[src/rtl/multi_lane_hit_cnt.sv]
// Per-triangle hit/sample counter: folds LANES qualified samples per cycle into
// the open triangle and queues a {id, hits, samps, sat} record when it closes.

module mlhc_lane (
  input  logic samp_i,
  input  logic hit_i,
  output logic qhit_o
);
  // a hit only counts on a lane that was actually tested
  assign qhit_o = samp_i & hit_i;
endmodule

module multi_lane_hit_cnt #(
  parameter int SIGFIG = 24,
  parameter int LANES  = 2,
  parameter int ID_W   = 16,
  parameter int CNT_W  = 16,
  parameter int DEPTH  = 4
) (
  input  logic              clk,
  input  logic              rst,
  input  logic              tri_valid_R,
  input  logic [ID_W-1:0]   tri_id_R,
  input  logic [LANES-1:0]  samp_valid_R,
  input  logic [LANES-1:0]  hit_valid_R,
  input  logic              flush_R,
  output logic              rec_valid_R,
  input  logic              rec_ready_R,
  output logic [ID_W-1:0]   rec_id_R,
  output logic [CNT_W-1:0]  rec_hits_R,
  output logic [CNT_W-1:0]  rec_samps_R,
  output logic              rec_sat_R,
  output logic              drop_R
);
  localparam bit PARAMS_OK = (SIGFIG > 0) && (LANES >= 1) && (LANES <= 8) &&
                             (DEPTH >= 2) && ((DEPTH & (DEPTH - 1)) == 0);
  if (!PARAMS_OK) begin : g_bad_params
    $error("multi_lane_hit_cnt: illegal parameter set");
  end

  localparam logic [0:0] IDLE = 1'b0;
  localparam logic [0:0] OPEN = 1'b1;
  localparam int PW = $clog2(DEPTH);
  // sum width leaves headroom for one cycle's popcount (<= 8) above the max
  localparam int SW = CNT_W + 4;
  localparam logic [SW-1:0] CMAX = SW'({CNT_W{1'b1}});

  typedef struct packed {
    logic [ID_W-1:0]  id;
    logic [CNT_W-1:0] hits;
    logic [CNT_W-1:0] samps;
    logic             sat;
  } rec_t;

  // lane qualification
  logic [LANES-1:0] qhit;
  for (genvar i = 0; i < LANES; i++) begin : g_lane
    mlhc_lane u_lane (
      .samp_i (samp_valid_R[i]),
      .hit_i  (hit_valid_R[i]),
      .qhit_o (qhit[i])
    );
  end

  logic [3:0] hit_pc, samp_pc;
  always_comb begin
    hit_pc  = '0;
    samp_pc = '0;
    for (int i = 0; i < LANES; i++) begin
      hit_pc  = hit_pc + 4'(qhit[i]);
      samp_pc = samp_pc + 4'(samp_valid_R[i]);
    end
  end

  // accumulator state
  logic [0:0]       state_q, state_d;
  logic [ID_W-1:0]  cur_id_q, cur_id_d;
  logic [CNT_W-1:0] hit_acc_q, hit_acc_d;
  logic [CNT_W-1:0] samp_acc_q, samp_acc_d;
  logic             sat_q, sat_d;

  logic          cont, close;
  logic [SW-1:0] hit_sum, samp_sum;
  logic          hit_ovf, samp_ovf;

  // same-triangle continuation adds onto the accumulators, anything else reloads
  assign cont     = (state_q == OPEN) && (tri_id_R == cur_id_q);
  assign hit_sum  = (cont ? SW'(hit_acc_q)  : '0) + SW'(hit_pc);
  assign samp_sum = (cont ? SW'(samp_acc_q) : '0) + SW'(samp_pc);
  assign hit_ovf  = hit_sum > CMAX;
  assign samp_ovf = samp_sum > CMAX;

  always_comb begin
    state_d    = state_q;
    cur_id_d   = cur_id_q;
    hit_acc_d  = hit_acc_q;
    samp_acc_d = samp_acc_q;
    sat_d      = sat_q;
    close      = 1'b0;
    if (tri_valid_R) begin
      close      = (state_q == OPEN) && !cont;
      state_d    = OPEN;
      cur_id_d   = tri_id_R;
      hit_acc_d  = hit_ovf  ? CMAX[CNT_W-1:0] : hit_sum[CNT_W-1:0];
      samp_acc_d = samp_ovf ? CMAX[CNT_W-1:0] : samp_sum[CNT_W-1:0];
      sat_d      = (cont & sat_q) | hit_ovf | samp_ovf;
    end else if (flush_R && (state_q == OPEN)) begin
      close   = 1'b1;
      state_d = IDLE;
    end
  end

  always_ff @(posedge clk) begin
    if (rst) begin
      state_q    <= IDLE;
      cur_id_q   <= '0;
      hit_acc_q  <= '0;
      samp_acc_q <= '0;
      sat_q      <= 1'b0;
    end else begin
      state_q    <= state_d;
      cur_id_q   <= cur_id_d;
      hit_acc_q  <= hit_acc_d;
      samp_acc_q <= samp_acc_d;
      sat_q      <= sat_d;
    end
  end

  // record FIFO; pointers carry an extra wrap bit to tell full from empty
  rec_t          mem_q [DEPTH];
  logic [PW:0]   wr_ptr_q, wr_ptr_d, rd_ptr_q, rd_ptr_d;
  logic          drop_q, drop_d;
  logic          empty, full, push, pop;
  rec_t          close_rec, head;

  assign empty     = (wr_ptr_q == rd_ptr_q);
  assign full      = (wr_ptr_q[PW-1:0] == rd_ptr_q[PW-1:0]) &&
                     (wr_ptr_q[PW] != rd_ptr_q[PW]);
  assign pop       = !empty && rec_ready_R;
  assign push      = close && (!full || pop);
  assign close_rec = '{cur_id_q, hit_acc_q, samp_acc_q, sat_q};

  always_comb begin
    wr_ptr_d = wr_ptr_q;
    rd_ptr_d = rd_ptr_q;
    drop_d   = drop_q | (close & full & !pop);
    if (push) wr_ptr_d = wr_ptr_q + (PW+1)'(1);
    if (pop)  rd_ptr_d = rd_ptr_q + (PW+1)'(1);
  end

  always_ff @(posedge clk) begin
    if (rst) begin
      wr_ptr_q <= '0;
      rd_ptr_q <= '0;
      drop_q   <= 1'b0;
    end else begin
      wr_ptr_q <= wr_ptr_d;
      rd_ptr_q <= rd_ptr_d;
      drop_q   <= drop_d;
    end
  end

  // storage needs no reset: outputs are gated while the FIFO is empty
  always_ff @(posedge clk) begin
    if (!rst && push) mem_q[wr_ptr_q[PW-1:0]] <= close_rec;
  end

  assign head        = mem_q[rd_ptr_q[PW-1:0]];
  assign rec_valid_R = !empty;
  assign rec_id_R    = empty ? '0 : head.id;
  assign rec_hits_R  = empty ? '0 : head.hits;
  assign rec_samps_R = empty ? '0 : head.samps;
  assign rec_sat_R   = empty ? 1'b0 : head.sat;
  assign drop_R      = drop_q;
endmodule

[config.mk]
export PLATFORM = ihp-sg13g2
export DESIGN_NAME = multi_lane_hit_cnt
export DESIGN_NICKNAME = d
export VERILOG_FILES = /design/src/rtl/multi_lane_hit_cnt.sv
export SDC_FILE = /design/constraint.sdc
export NUM_CORES = 1
export LEC_CHECK = 0
export BUFFER_PORTS_ARGS = -buffer_cell sg13g2_buf_4
export CAP_MARGIN = 20
export CORE_MARGIN = 18
export CORE_UTILIZATION = 40
export DETAILED_ROUTE_END_ITERATION = 6
export PLACE_DENSITY = 0.56
export SLEW_MARGIN = 20
export SYNTH_ARGS = -nofsm -noshare
export SYNTH_HDL_FRONTEND = slang
export SYNTH_HIERARCHICAL = 1
export SYNTH_SLANG_ARGS = --single-unit
[constraint.sdc]
create_clock -name clk -period 3.8 [get_ports clk]
set_input_delay 0.19 -clock clk [delete_from_list [all_inputs] [get_ports clk]]
set_output_delay 0.19 -clock clk [all_outputs]
set_load 0.05 [all_outputs]
# Word-level counts from Yosys, hierarchy flattened

Memories as Yosys holds them, arrays and structs flattened. A register that Yosys moved wholly into a read port is not among the register bits.
Cells that the tools add are included.
Widths: inputs -> output; s select.

Memories kept: 1
Flip-flop bits (word level): 57
Logic and storage cells: 59
Memory bits (writable): 196
Bits of input ports: 25
Output and inout bits: 51

Memories:

| memory | words | width | rd ports | clocked after Yosys merged registers in | write ports | line | text |
|---|---|---|---|---|---|---|---|
| mem_q  | 4     | 49    | 1        | 1                                       | 1           | 130  | `rec_t mem_q [DEPTH];` |

$lt $le $gt $ge: 2
Bitwise gates (word level): 8
Multiplexer cells: 16
Eq/ne operators: 4
Reductions and logical operators: 14
Add/sub/neg operators: 6

Operators by type and width:

| operator             | number |
|---|---|
| $mux 16              | 7 |
| $add 16x2->17        | 2 |
| $gt 17x16->1 const B | 2 |
| $eq 16x16->1         | 1 |
| $logic_and 1x1->1    | 7 |
| $mux 1               | 7 |
| $add 3x1->3 const B  | 2 |
| $and 1x1->1          | 5 |
| $logic_not 1->1      | 5 |
| $add 1x1->2          | 2 |
| $mux 2               | 2 |
| $eq 3x3->1           | 1 |
| $or 1x1->1           | 3 |
| $eq 2x2->1           | 1 |
| $reduce_bool 2->1    | 1 |
| $logic_or 1x1->1     | 1 |
| $ne 1x1->1           | 1 |

# Longest topological paths before layout

Gate-level depths: netlist of run 1.

Depth after elaboration: 9
Depth in mapped cells: 12
Gate-level depth less buffers: 7

# Cells and area by module

The synthesis of run 1 kept the hierarchy.

Modules (own cells, without submodules):

| module             | cells each | area each (um2) | instances |
|---|---|---|---|
| multi_lane_hit_cnt | 1029       | 22912.2         | 1 |
| mlhc_lane          | 1          | 9.1             | 2 |

# Least setup slack after synthesis of run 1

No wires, ideal clock.

Path type: register -> output
From: register (tool-made name)
To: output rec_samps_R[10]
Slack: 2.144 ns
Buffers on the path: 3
Arrival: 1.466 ns
Stages on the path, launching flop included: 6
Cells stage by stage: dfrbpq_1 -> buf_1 -> buf_1 -> buf_1 -> mux4_1 -> and2_1

RTL lines:

| what             | line | text |
|---|---|---|
| end: declaration | 31   | `output logic [CNT_W-1:0] rec_samps_R,` |

# Worst setup path in the final report of run 1

From: register cur_id_q[3]
To: memory mem_q[2][31] (netlist bit)

Word-level cells in the longest chain between the ends: 9

RTL lines:

| what                         | line | text |
|---|---|---|
| start: declaration           | 77   | `logic [ID_W-1:0] cur_id_q, cur_id_d;` |
| start signal: assignment     | 122  | `cur_id_q <= cur_id_d;` |
| $eq 16x16->1                 | 87   | `assign cont = (state_q == OPEN) && (tri_id_R == cur_id_q);` |
| $logic_and 1x1->1            | 87   |  |
| $logic_not 1->1              | 101  | `close = (state_q == OPEN) && !cont;` |
| $logic_and 1x1->1            | 101  |  |
| $mux 1                       | 100  | `if (tri_valid_R) begin` |
| $logic_and 1x1->1            | 140  | `assign push = close && (!full \|\| pop);` |
| $logic_and 1x1->1            | 165  | `if (!rst && push) mem_q[wr_ptr_q[PW-1:0]] <= close_rec;` |
| $mux 1                       | 165  |  |
| $mux 1 (not written as such) | 165  |  |
| end: declaration             | 130  |  |

No other way between the ends.

==> results of run 1 <==
cell usage in the layout, fill, tap and decap left out, types with 6 or more instances in the layout:
master	n
dfrbpq_1	255
tiehi	255
mux2_1	197
buf_1	98
buf_4	75
nand2_1	60
and2_1	58
o21ai_1	53
mux4_1	49
a21oi_1	49
buf_16	32
inv_1	25
nor2_1	21
xnor2_1	20
nor4_1	20
nand4_1	18
nand3_1	15
nor3_1	14
a221oi_1	10
buf_8	9
nand2b_1	6
per-layer routing:
| metal | GRT usage [%] | vias up | wire length (µm) |
|---|---|---|---|
| Metal1 | - | 4372 | - |
| Metal2 | 16.9 | 3726 | 21300 |
| Metal3 | 12.0 | 108 | 19300 |
| Metal4 | 0.0679 | 0 | 688 |
| Metal5 | 0 | - | 0 |
report_power, final:
part | internal (mW) | switching (mW) | total, mW
Sequential | 3.76 | 0.0434 | 3.80
Combinational | 0.325 | 0.260 | 0.586
Clock | 1.40 | 0.770 | 2.17
state kept, by name, summed over array words and instances (netlist names), named ones only:
signal      count
rd_ptr_q        3
state_q         1
sat_q           1
drop_R          1
samp_acc_q     16
mem_q         196
wr_ptr_q        3
hit_acc_q      16
cur_id_q       16
critical path: cells and delay by family, from the launching register on:
family                 cells  cell delay [ps]
AO/OA/AOI/OAI              1              320
AND/OR/NAND/NOR            3              850
buffers and inverters      2              570
multiplexers               1              220
flip-flops                 1              240
XOR/XNOR                   1              130
through the flow:
stage	instance area [µm²]	utilization (%)
4_1_cts	27200	47.7
3_3_place_gp	25500	44.8
6_report	27200	47.7
5_1_grt	27200	47.7
2_1_floorplan	24800	-
3_5_place_dp	25500	44.8
worst max path at each step:
stage	startpoint	to	slack [ps]	cells past startpoint
after floorplan	flop	rec_samps_R[10]	2140	5
after global placement	cur_id_q[9]	mem_q[0][2]	1340	8
after detailed placement	cur_id_q[9]	mem_q[0][11]	1280	8
after CTS	cur_id_q[9]	mem_q[0][2]	1270	8
after global routing	cur_id_q[9]	mem_q[0][6]	1090	8
final	cur_id_q[3]	mem_q[2][31]	1350	8
layout make-up:
class                   count  area, µm²  share of cell area [%]
repair buffers            173       1800                    6.63
inverters                  24        131                   0.481
multi-input cells         631       9210                    33.9
flip-flops and latches    255      12500                    46.0
tie cells                 255       1850                    6.81
clock inverters             1       5.44                  0.0200
clock buffers              41       1660                    6.13
kinds of logic (layout without fill, tap and decap cells):
kind of cell	Yosys count	in the layout	share of synthesized area [%]
xor gates and xnor gates	25	25	1.58
buffers and inverters	144	239	5.31
other	1	255	0.0317
AOI/OAI and AO/OA	119	119	5.04
DFF	255	255	54.5
and+or+nand+nor	241	241	9.83
muxes	246	246	23.7
==> results.tsv, run 1 <==
stage	metric	value	unit
final_layout	n_antenna_cell	0	
logic_synthesis	synthCells	1031	
timing	clock_skew	8.33	ps
timing	period_share	64.5	%
worst_setup_path	crit_type	reg -> reg	
logic_synthesis	synth_top_area_share	54.5	%
logic_synthesis	synth_cell_types	33	
logic_synthesis	synth_flop_cell	dfrbpq_1	
worst_setup_path	end_kind	flop	
clocking	clk_pin_slew_worst_paths	30	ps
floorplan	die_w	275	µm
timing	rsz0062_at_grt	false	
logic_synthesis	syn_area	22900	µm²
floorplan	ios	76	
min_path	min_from	tri_id_R[5]	
timing	whs	75.4	ps
place	port_buffers	75	
flow_run	drv_cap	0	
logic_synthesis	synth_top_cells_by_count	dfrbpq_1, mux2_1, buf_1, nand2_1, and2_1	
clocking	clkSinkCount	255	
logic_synthesis	synth.avg_cell_area	22.2	µm²
final_layout	nets	1406	
clocking	h-tree-depth	3	
global_routing	grt_pass1_vias	8789	
floorplan	die_h	275	µm
floorplan	floorplan.initialDensity	40.3	%
timing	min_period	2450	ps
place	place.gp.congestion	0.466	
worst_setup_path	reg2reg_from	cur_id_q[3]	
clocking	post-cts-setup-buffer-count	0	
worst_setup_path	setup.worst_path.start_class	flop	
clocking	cts_resized	0	
worst_setup_path	critPathMaxStageDelay	320	ps
final_layout	syn_to_final_growth	18.4	%
timing	final.setup.worst_slack	1350	ps
global_routing	grt_antenna_before_repair	0	
floorplan	core_area	56900	µm²
route	wire_per_inst	30.0	µm
power	p_leak	2020	nW
worst_setup_path	critPathMostFrequentCell	buf_1	
global_routing	grt_use_total	7.11	%
timing	slew_headroom	68.7	%
worst_setup_path	cp.arrival	2620	ps
timing	drv_fanout	0	
floorplan	num_rows	63	
timing	hold_viol	0	
logic_synthesis	synth_top_cell_by_area	dfrbpq_1	
power	power.total	6.56	mW
worst_setup_path	crit_required	3970	ps
global_routing	grt.overflow.total	0	
worst_setup_path	path_max_fanout	8	
route	drc	0	
final_layout	fillCellCount	3190	
route	num_vias	8206	
clocking	cts_tree	done	
place	pre_cts_ws	1280	ps
global_routing	grt_pass1_wl	63300	µm
timing	tightest_slew	785	ps
route	first_pass_iters	4	
logic_synthesis	yosysSeqAreaShare	54.5	%
status	outcome	completed	
min_path	hp-class	in -> reg	
place	hpwl	30900	µm
clocking	clk_latency	300	ps
route	routed_wl	41300	µm
route	drtAntennaViolNets	0	
timing	finalSetupTns	0	ps
clocking	root_buffer	buf_8	
min_path	min_to	cur_id_q[5]	
floorplan	taps	0	
power	p_per_area	241	nW/µm²
worst_setup_path	r2r_cells	8	
final_layout	fin_cells	1380	
timing	finalSetupViolCount	0	
floorplan	die_area	75900	µm²
clocking	cts_buffers	41	
timing	slew_viol_final	0	
worst_setup_path	timing.rr.end	mem_q[2][31]	
worst_setup_path	cp_cell_sequence	xnor2_1 -> nand4_1 -> or4_1 -> o21ai_1 -> nand3b_1 -> buf_1 -> buf_1 -> mux2_1	
worst_setup_path	r2r_slack	1350	ps
logic_synthesis	ys_ff_latch	255	
route	viasPerCell	5.95	
logic_synthesis	synth_warnings	5	
power	ir_worst_vdd	3.97	mV
logic_synthesis	yosysMostFrequentCell	dfrbpq_1	
logic_synthesis	synth.area.top_cells	dfrbpq_1, mux2_1, mux4_1	
route	drt_first_iter_violations	448	
place	dp_cells	1338	
timing	max_freq	0.408	GHz
worst_setup_path	slowest_stage	or4_1	
global_routing	grt_max_degree	9	
clocking	hold_buffers	0	
min_path	whs_path_depth	3	
clocking	cts_buffer_depth	3	
final_layout	drive_above_1_share	8.77	%
No activity file was read; power rests on OpenSTA's default activity.
==> inputs of run 2 (changes only) <==
--- a/config.mk
+++ b/config.mk
@@ -10,7 +10,7 @@
 export CORE_MARGIN = 18
 export CORE_UTILIZATION = 40
 export DETAILED_ROUTE_END_ITERATION = 6
-export PLACE_DENSITY = 0.56
+export PLACE_DENSITY = 0.58
 export SLEW_MARGIN = 20
 export SYNTH_ARGS = -nofsm -noshare
 export SYNTH_HDL_FRONTEND = slang
==> constraint.sdc (replaced) <==
create_clock -name clk -period 2.2 [get_ports clk]
set_input_delay 0.11 -clock clk [delete_from_list [all_inputs] [get_ports clk]]
set_output_delay 0.11 -clock clk [all_outputs]
set_load 0.05 [all_outputs]
==> run 2 against run 1 <==
Compared with the run above: sequential cell count is the same; via count grew 0.90%; wire length shrank 1.3%; critical path depth grew 1; largest power group unchanged.
==> results.tsv, run 2 (same netlist as run 1, synthesis figures left out) <==
stage	metric	value	unit	change
floorplan	taps	0		unchanged
timing	drv_fanout	0		unchanged
global_routing	grt_antenna_before_repair	0		unchanged
route	route.metal3.wl	19100	µm	-1.0%
worst_setup_path	timing.rr.end	samp_acc_q[9]		
final_layout	utilization	48.7	%	+1.0 points
timing	finalSetupTns	0	ps	unchanged
timing	min_period	1960	ps	-491 ps
worst_setup_path	crit_required	2360	ps	-1610 ps
final_layout	drive_above_1_share	10.9	%	+2.1 points
route	first_pass_iters	4		unchanged
final_layout	fin_cells	1419		+2.8%
final_layout	syn_to_final_growth	20.9	%	
power	p_leak	1990	nW	-1.3%
flow_run	drv_cap	0		unchanged
floorplan	die_w	275	µm	unchanged
timing	period_share	89.1	%	+25 points
min_path	hp-class	in -> reg		
global_routing	grt_use_total	7.08	%	-0.032 points
clocking	clk_latency	290	ps	about the same
floorplan	num_rows	63		unchanged
power	p_per_area	409	nW/µm²	+69%
route	wire_per_inst	28.7	µm	-4.0%
clocking	cts_buffers	41		unchanged
route	drt-metal2-wl	21100	µm	-1.1%
worst_setup_path	crit_type	reg -> reg		
final_layout	fillCellCount	3165		-0.78%
worst_setup_path	path_max_fanout	8		unchanged
route	drc	0		unchanged
min_path	min_from	tri_valid_R		
route	routed_wl	40800	µm	-1.3%
final_layout	final_cell_mix	dfrbpq_1, tiehi, mux2_1, buf_1, buf_4		
worst_setup_path	reg2reg_from	cur_id_q[10]		
route	num_vias	8280		+0.90%
route	top_layer_used	Metal5		
final_layout	multi_input_area	9210	µm²	unchanged
final_layout	largest_register_ffs	196		unchanged
clocking	cts_resized	0		unchanged
final_layout	n_antenna_cell	0		unchanged
floorplan	die_h	275	µm	unchanged
route	drtAntennaViolNets	0		unchanged
place	hpwl	30900	µm	+0.25%
timing	tightest_slew	431	ps	-354 ps
final_layout	nets	1445		+2.8%
floorplan	core_area	56900	µm²	unchanged
worst_setup_path	end_kind	flop		
route	wl_metal4	576	µm	-16%
clocking	h-tree-depth	3		unchanged
floorplan	ios	76		unchanged
route	viasPerCell	5.84		-1.9%
worst_setup_path	r2r_cells	9		+1
clocking	clkSinkCount	255		unchanged
floorplan	die_area	75900	µm²	unchanged
clocking	clk_pin_slew_worst_paths	30	ps	about the same
status	outcome	completed		
global_routing	grt_max_degree	9		unchanged
place	port_buffers	75		unchanged
global_routing	grt_pass1_vias	9056		+3.0%
timing	clock_skew	11.8	ps	+3.47 ps
power	ir_worst_vdd	8.70	mV	+120%
clocking	cts_buffer_depth	3		unchanged
worst_setup_path	cp.arrival	2120	ps	-500 ps
route	drt_first_iter_violations	317		-29%
place	dp_cells	1359		+1.6%
min_path	whs_path_depth	3		unchanged
floorplan	floorplan.initialDensity	40.3	%	unchanged
clocking	root_buffer	buf_8		
timing	hold_viol	0		unchanged
timing	max_freq	0.510	GHz	+25%
global_routing	grt_pass1_wl	63400	µm	+0.18%
timing	slew_headroom	82.8	%	+14 points
min_path	min_to	cur_id_q[12]		
timing	slew_viol_final	0		unchanged
timing	finalSetupViolCount	0		unchanged
worst_setup_path	r2r_slack	240	ps	-1110 ps
place	place.gp.congestion	0.465		-0.13%
timing	rsz0062_at_grt	false		
clocking	cts_tree	done		
final_layout	register_area	12500	µm²	unchanged
global_routing	grt.overflow.total	0		unchanged
worst_setup_path	setup.worst_path.start_class	flop		
==> run 2: cell count changes in the layout (fill, tap and decap cells not counted), sizes merged <==
| cell | delta |
|---|---|
| buf | +23 |
| dlygate4sd3 | +16 |
==> run 2: per-stage QoR <==
stage / total power, mW / area, µm² / setup WS (ps) / hold slack [ps]
2_1_floorplan: 7.39 / 24800 / 563 / 220
3_3_place_gp: 7.64 / 25800 / 192 / 291
3_5_place_dp: 7.64 / 25800 / 177 / 296
4_1_cts: 11.4 / 27700 / 162 / 12.4
5_1_grt: 11.7 / 27700 / 29.9 / 12.0
6_report: 11.3 / 27700 / 240 / 39.8
==> run 2: power breakdown <==
| part | switching [mW] | internal (mW) |
|---|---|---|
| Combinational | 0.445 | 0.587 |
| Sequential | 0.0765 | 6.49 |
| Clock | 1.32 | 2.41 |
| Total | 1.84 | 9.49 |
==> run 2: layer usage <==
metal   up-vias  GRT usage, %
Metal5        -             0
Metal4        3        0.0622
Metal1     4454             -
Metal2     3722          16.6
Metal3      101          12.1
==> run 2: critical path, cell delays in order, from the launching register on <==
cell and delay [ps]:
dfrbpq_1 240, xnor2_1 140, nand4_1 140, buf_4 110, or4_1 250, buf_1 190
buf_1 180, nor4_2 340, o21ai_1 140, a21oi_1 100
==> run 2: how the worst max path moves through the flow <==
stage,slack [ps],endpoint,cells past startpoint,startpoint
6_report,240,samp_acc_q[9],9,cur_id_q[10]
5_1_grt,30,mem_q[1][48],9,cur_id_q[10]
4_1_cts,160,samp_acc_q[9],8,cur_id_q[3]
3_5_place_dp,180,samp_acc_q[9],8,cur_id_q[3]
3_3_place_gp,190,mem_q[0][29],8,cur_id_q[3]
2_1_floorplan,560,mem_q[2][38],12,cur_id_q[9]
==> run 2: final cells by class <==
class / instances / share of cell area, %
tie cells: 255 / 6.67
inverters: 24 / 0.471
repair buffers: 212 / 8.57
flip-flops and latches: 255 / 45.0
clock inverters: 1 / 0.0196
clock buffers: 41 / 6.00
multi-input cells: 631 / 33.2
==> run 2: timing repair <==
| action | in CTS | in global routing |
|---|---|---|
| endpoints found under the hold margin | 16 | 0 |
| hold buffers | 16 | 0 |
| setup buffers | 0 | 2 |
| setup endpoints to repair | 0 | 29 |
==> inputs of run 3 (changes only) <==
==> constraint.sdc (replaced) <==
create_clock -name clk -period 2.2 [get_ports clk]
set_input_delay 0 -clock clk [delete_from_list [all_inputs] [get_ports clk]]
set_output_delay 0 -clock clk [all_outputs]
set_load 0.05 [all_outputs]
==> run 3 against run 2 <==
Compared with the run above: design area about the same; worst hold slack improved by 25 ps; critical path depth fell by 1; final cell count up 0.21%; total power barely moved; sequential power barely moved; fmax decreased by 1.5%; sequential share of layout area hardly changed; combinational power about the same; core utilization is essentially flat; critical endpoint unchanged; largest cell class unchanged.
==> results.tsv, run 3 (same netlist as run 1, synthesis figures left out) <==
stage	metric	value	unit	change
power	p_int	9.49	mW	about the same
final_layout	post-route-cell-area	27700	µm²	about the same
global_routing	grt_max_degree	9		unchanged
power	ir_worst_vdd	3.58	mV	-59%
min_path	hp-class	in -> reg		
worst_setup_path	r2r_cells	8		-1
worst_setup_path	slowest_stage	nor4_2		
final_layout	largest_register_ffs	196		unchanged
worst_setup_path	path_max_fanout	6		-2
min_path	min_from	samp_valid_R[0]		
clocking	clkSinkCount	255		unchanged
timing	slew_viol_final	0		unchanged
timing	hold_viol	0		unchanged
route	first_pass_iters	5		+1
place	hpwl	31100	µm	+0.46%
timing	whs	64.5	ps	+24.8 ps
worst_setup_path	cp.arrival	2150	ps	+30 ps
power	p_leak	2000	nW	+0.61%
global_routing	grt.overflow.total	0		unchanged
place	placed_area	25700	µm²	-0.16%
power	p_per_area	409	nW/µm²	about the same
flow_run	drv_cap	0		unchanged
floorplan	taps	0		unchanged
power	p_comb_share	9.1	%	about the same
power	power.total	11.3	mW	about the same
final_layout	drive_above_1_share	9.99	%	-0.87 points
floorplan	die_w	275	µm	unchanged
clocking	cts_tree	done		
power	clkPwrFrac	32.9	%	about the same
clocking	clk_latency	290	ps	about the same
clocking	cts_buffers	41		unchanged
worst_setup_path	critPathMostFrequentCell	buf_1		
final_layout	fin_cells	1422		+0.21%
final_layout	n_antenna_cell	0		unchanged
clocking	h-tree-depth	3		unchanged
min_path	whs_path_depth	5		+2
floorplan	die_h	275	µm	unchanged
final_layout	fillCellCount	3101		-2.0%
timing	final.setup.worst_slack	209	ps	-30.4 ps
final_layout	register_area	12500	µm²	unchanged
min_path	min_to	samp_acc_q[1]		
route	num_vias	8311		+0.37%
floorplan	core_area	56900	µm²	unchanged
timing	max_freq	0.502	GHz	-1.5%
global_routing	grt_pass1_wl	63900	µm	+0.76%
worst_setup_path	end_kind	flop		
timing	clock_skew	5.26	ps	-6.54 ps
route	drc	0		unchanged
timing	drv_fanout	0		unchanged
final_layout	nets	1448		+0.21%
clocking	root_buffer	buf_8		
floorplan	floorplan.initialDensity	40.3	%	unchanged
worst_setup_path	worst-path-buf-inv	2		-1
timing	finalSetupTns	0	ps	unchanged
worst_setup_path	reg2reg_from	cur_id_q[10]		
floorplan	num_rows	63		unchanged
worst_setup_path	cp_cell_sequence	xnor2_1 -> nand4_1 -> or4_1 -> buf_1 -> buf_1 -> nor4_2 -> o21ai_1 -> a21oi_1		
final_layout	syn_to_final_growth	21.0	%	about the same
clocking	cts_resized	0		unchanged
worst_setup_path	crit_type	reg -> reg		
timing	tightest_slew	454	ps	+22.4 ps
worst_setup_path	setup.worst_path.start_class	flop		
power	switching_share	16.2	%	-0.019 points
clocking	clk_pin_slew_worst_paths	30	ps	about the same
timing	period_share	90.5	%	+1.4 points
clocking	cts_buffer_depth	3		unchanged
timing	finalSetupViolCount	0		unchanged
route	routed_wl	41500	µm	+1.8%
worst_setup_path	timing.rr.end	samp_acc_q[9]		
place	port_buffers	75		unchanged
final_layout	utilization	48.7	%	about the same
status	outcome	completed		
route	drt_first_iter_violations	388		+22%
power	power_frac_seq	57.9	%	about the same
worst_setup_path	crit_required	2360	ps	about the same
worst_setup_path	r2r_slack	210	ps	-30 ps
global_routing	grt_pass1_vias	8947		-1.2%
final_layout	multi_input_area	9210	µm²	unchanged
worst_setup_path	critPathMaxStageDelay	350	ps	about the same
place	place.gp.congestion	0.463		-0.49%
place	pre_cts_ws	-19.7	ps	-196 ps
timing	slew_headroom	81.9	%	-0.89 points
timing	min_period	1990	ps	+30.4 ps
route	viasPerCell	5.84		+0.16%
global_routing	grt_use_total	7.19	%	+0.11 points
route	wire_per_inst	29.2	µm	+1.6%
place	dp_cells	1359		unchanged
route	drtAntennaViolNets	0		unchanged
floorplan	die_area	75900	µm²	unchanged
global_routing	grt_antenna_before_repair	0		unchanged
final_layout	final_cell_mix	dfrbpq_1, tiehi, mux2_1, buf_1, buf_4		
timing	rsz0062_at_grt	false		
worst_setup_path	crit_family	simple AND/OR/NAND/NOR gates		
floorplan	ios	76		unchanged
power	p_sw	1.84	mW	-0.13%
## run 3: area by class of cell
class                           count  share of cell area (%)
Clock buffer                       41                    6.00
Tie cell                          255                    6.67
Timing Repair Buffer              215                    8.60
Sequential cell                   255                    45.0
Clock inverter                      1                  0.0196
Inverter                           24                   0.471
Multi-Input combinational cell    631                    33.2
## run 3: worst reg2reg max path, stage delays in order (launching register included)
cell	delay (ps)
dfrbpq_1	250
xnor2_1	140
nand4_1	250
or4_1	310
buf_1	150
buf_1	160
nor4_2	350
o21ai_1	150
a21oi_1	100
## run 3: timing repair
action                                  CTS  global route
setup buffers                             1             0
endpoints found under the setup margin    8             1
hold endpoints to repair                 23             0
hold buffers                             20             0
pin swaps                                 0             1
## run 3: worst max-delay path by stage
stage / startpoint / cells past startpoint / endpoint
after detailed placement: cur_id_q[10] / 8 / mem_q[2][41]
final: cur_id_q[10] / 8 / samp_acc_q[9]
after floorplan: cur_id_q[9] / 12 / mem_q[2][38]
after global routing: cur_id_q[8] / 8 / samp_acc_q[9]
after global placement: cur_id_q[10] / 8 / mem_q[2][15]
after CTS: cur_id_q[10] / 8 / samp_acc_q[9]
## run 3: power by group through the flow
stage	clock, mW	sequential [mW]	combinational [mW]
floorplan	0	6.58	0.818
global placement	0	6.62	1.02
detailed placement	0	6.62	1.02
CTS	3.80	6.57	1.05
global route	3.98	6.58	1.12
finish	3.73	6.57	1.04
## run 3: layer usage
layer / routed length (µm) / track usage, % / up-vias
Metal1: - / - / 4453
Metal2: 21100 / 16.6 / 3753
Metal3: 19700 / 12.4 / 105
Metal4: 764 / 0.130 / 0
Metal5: 0 / 0 / -
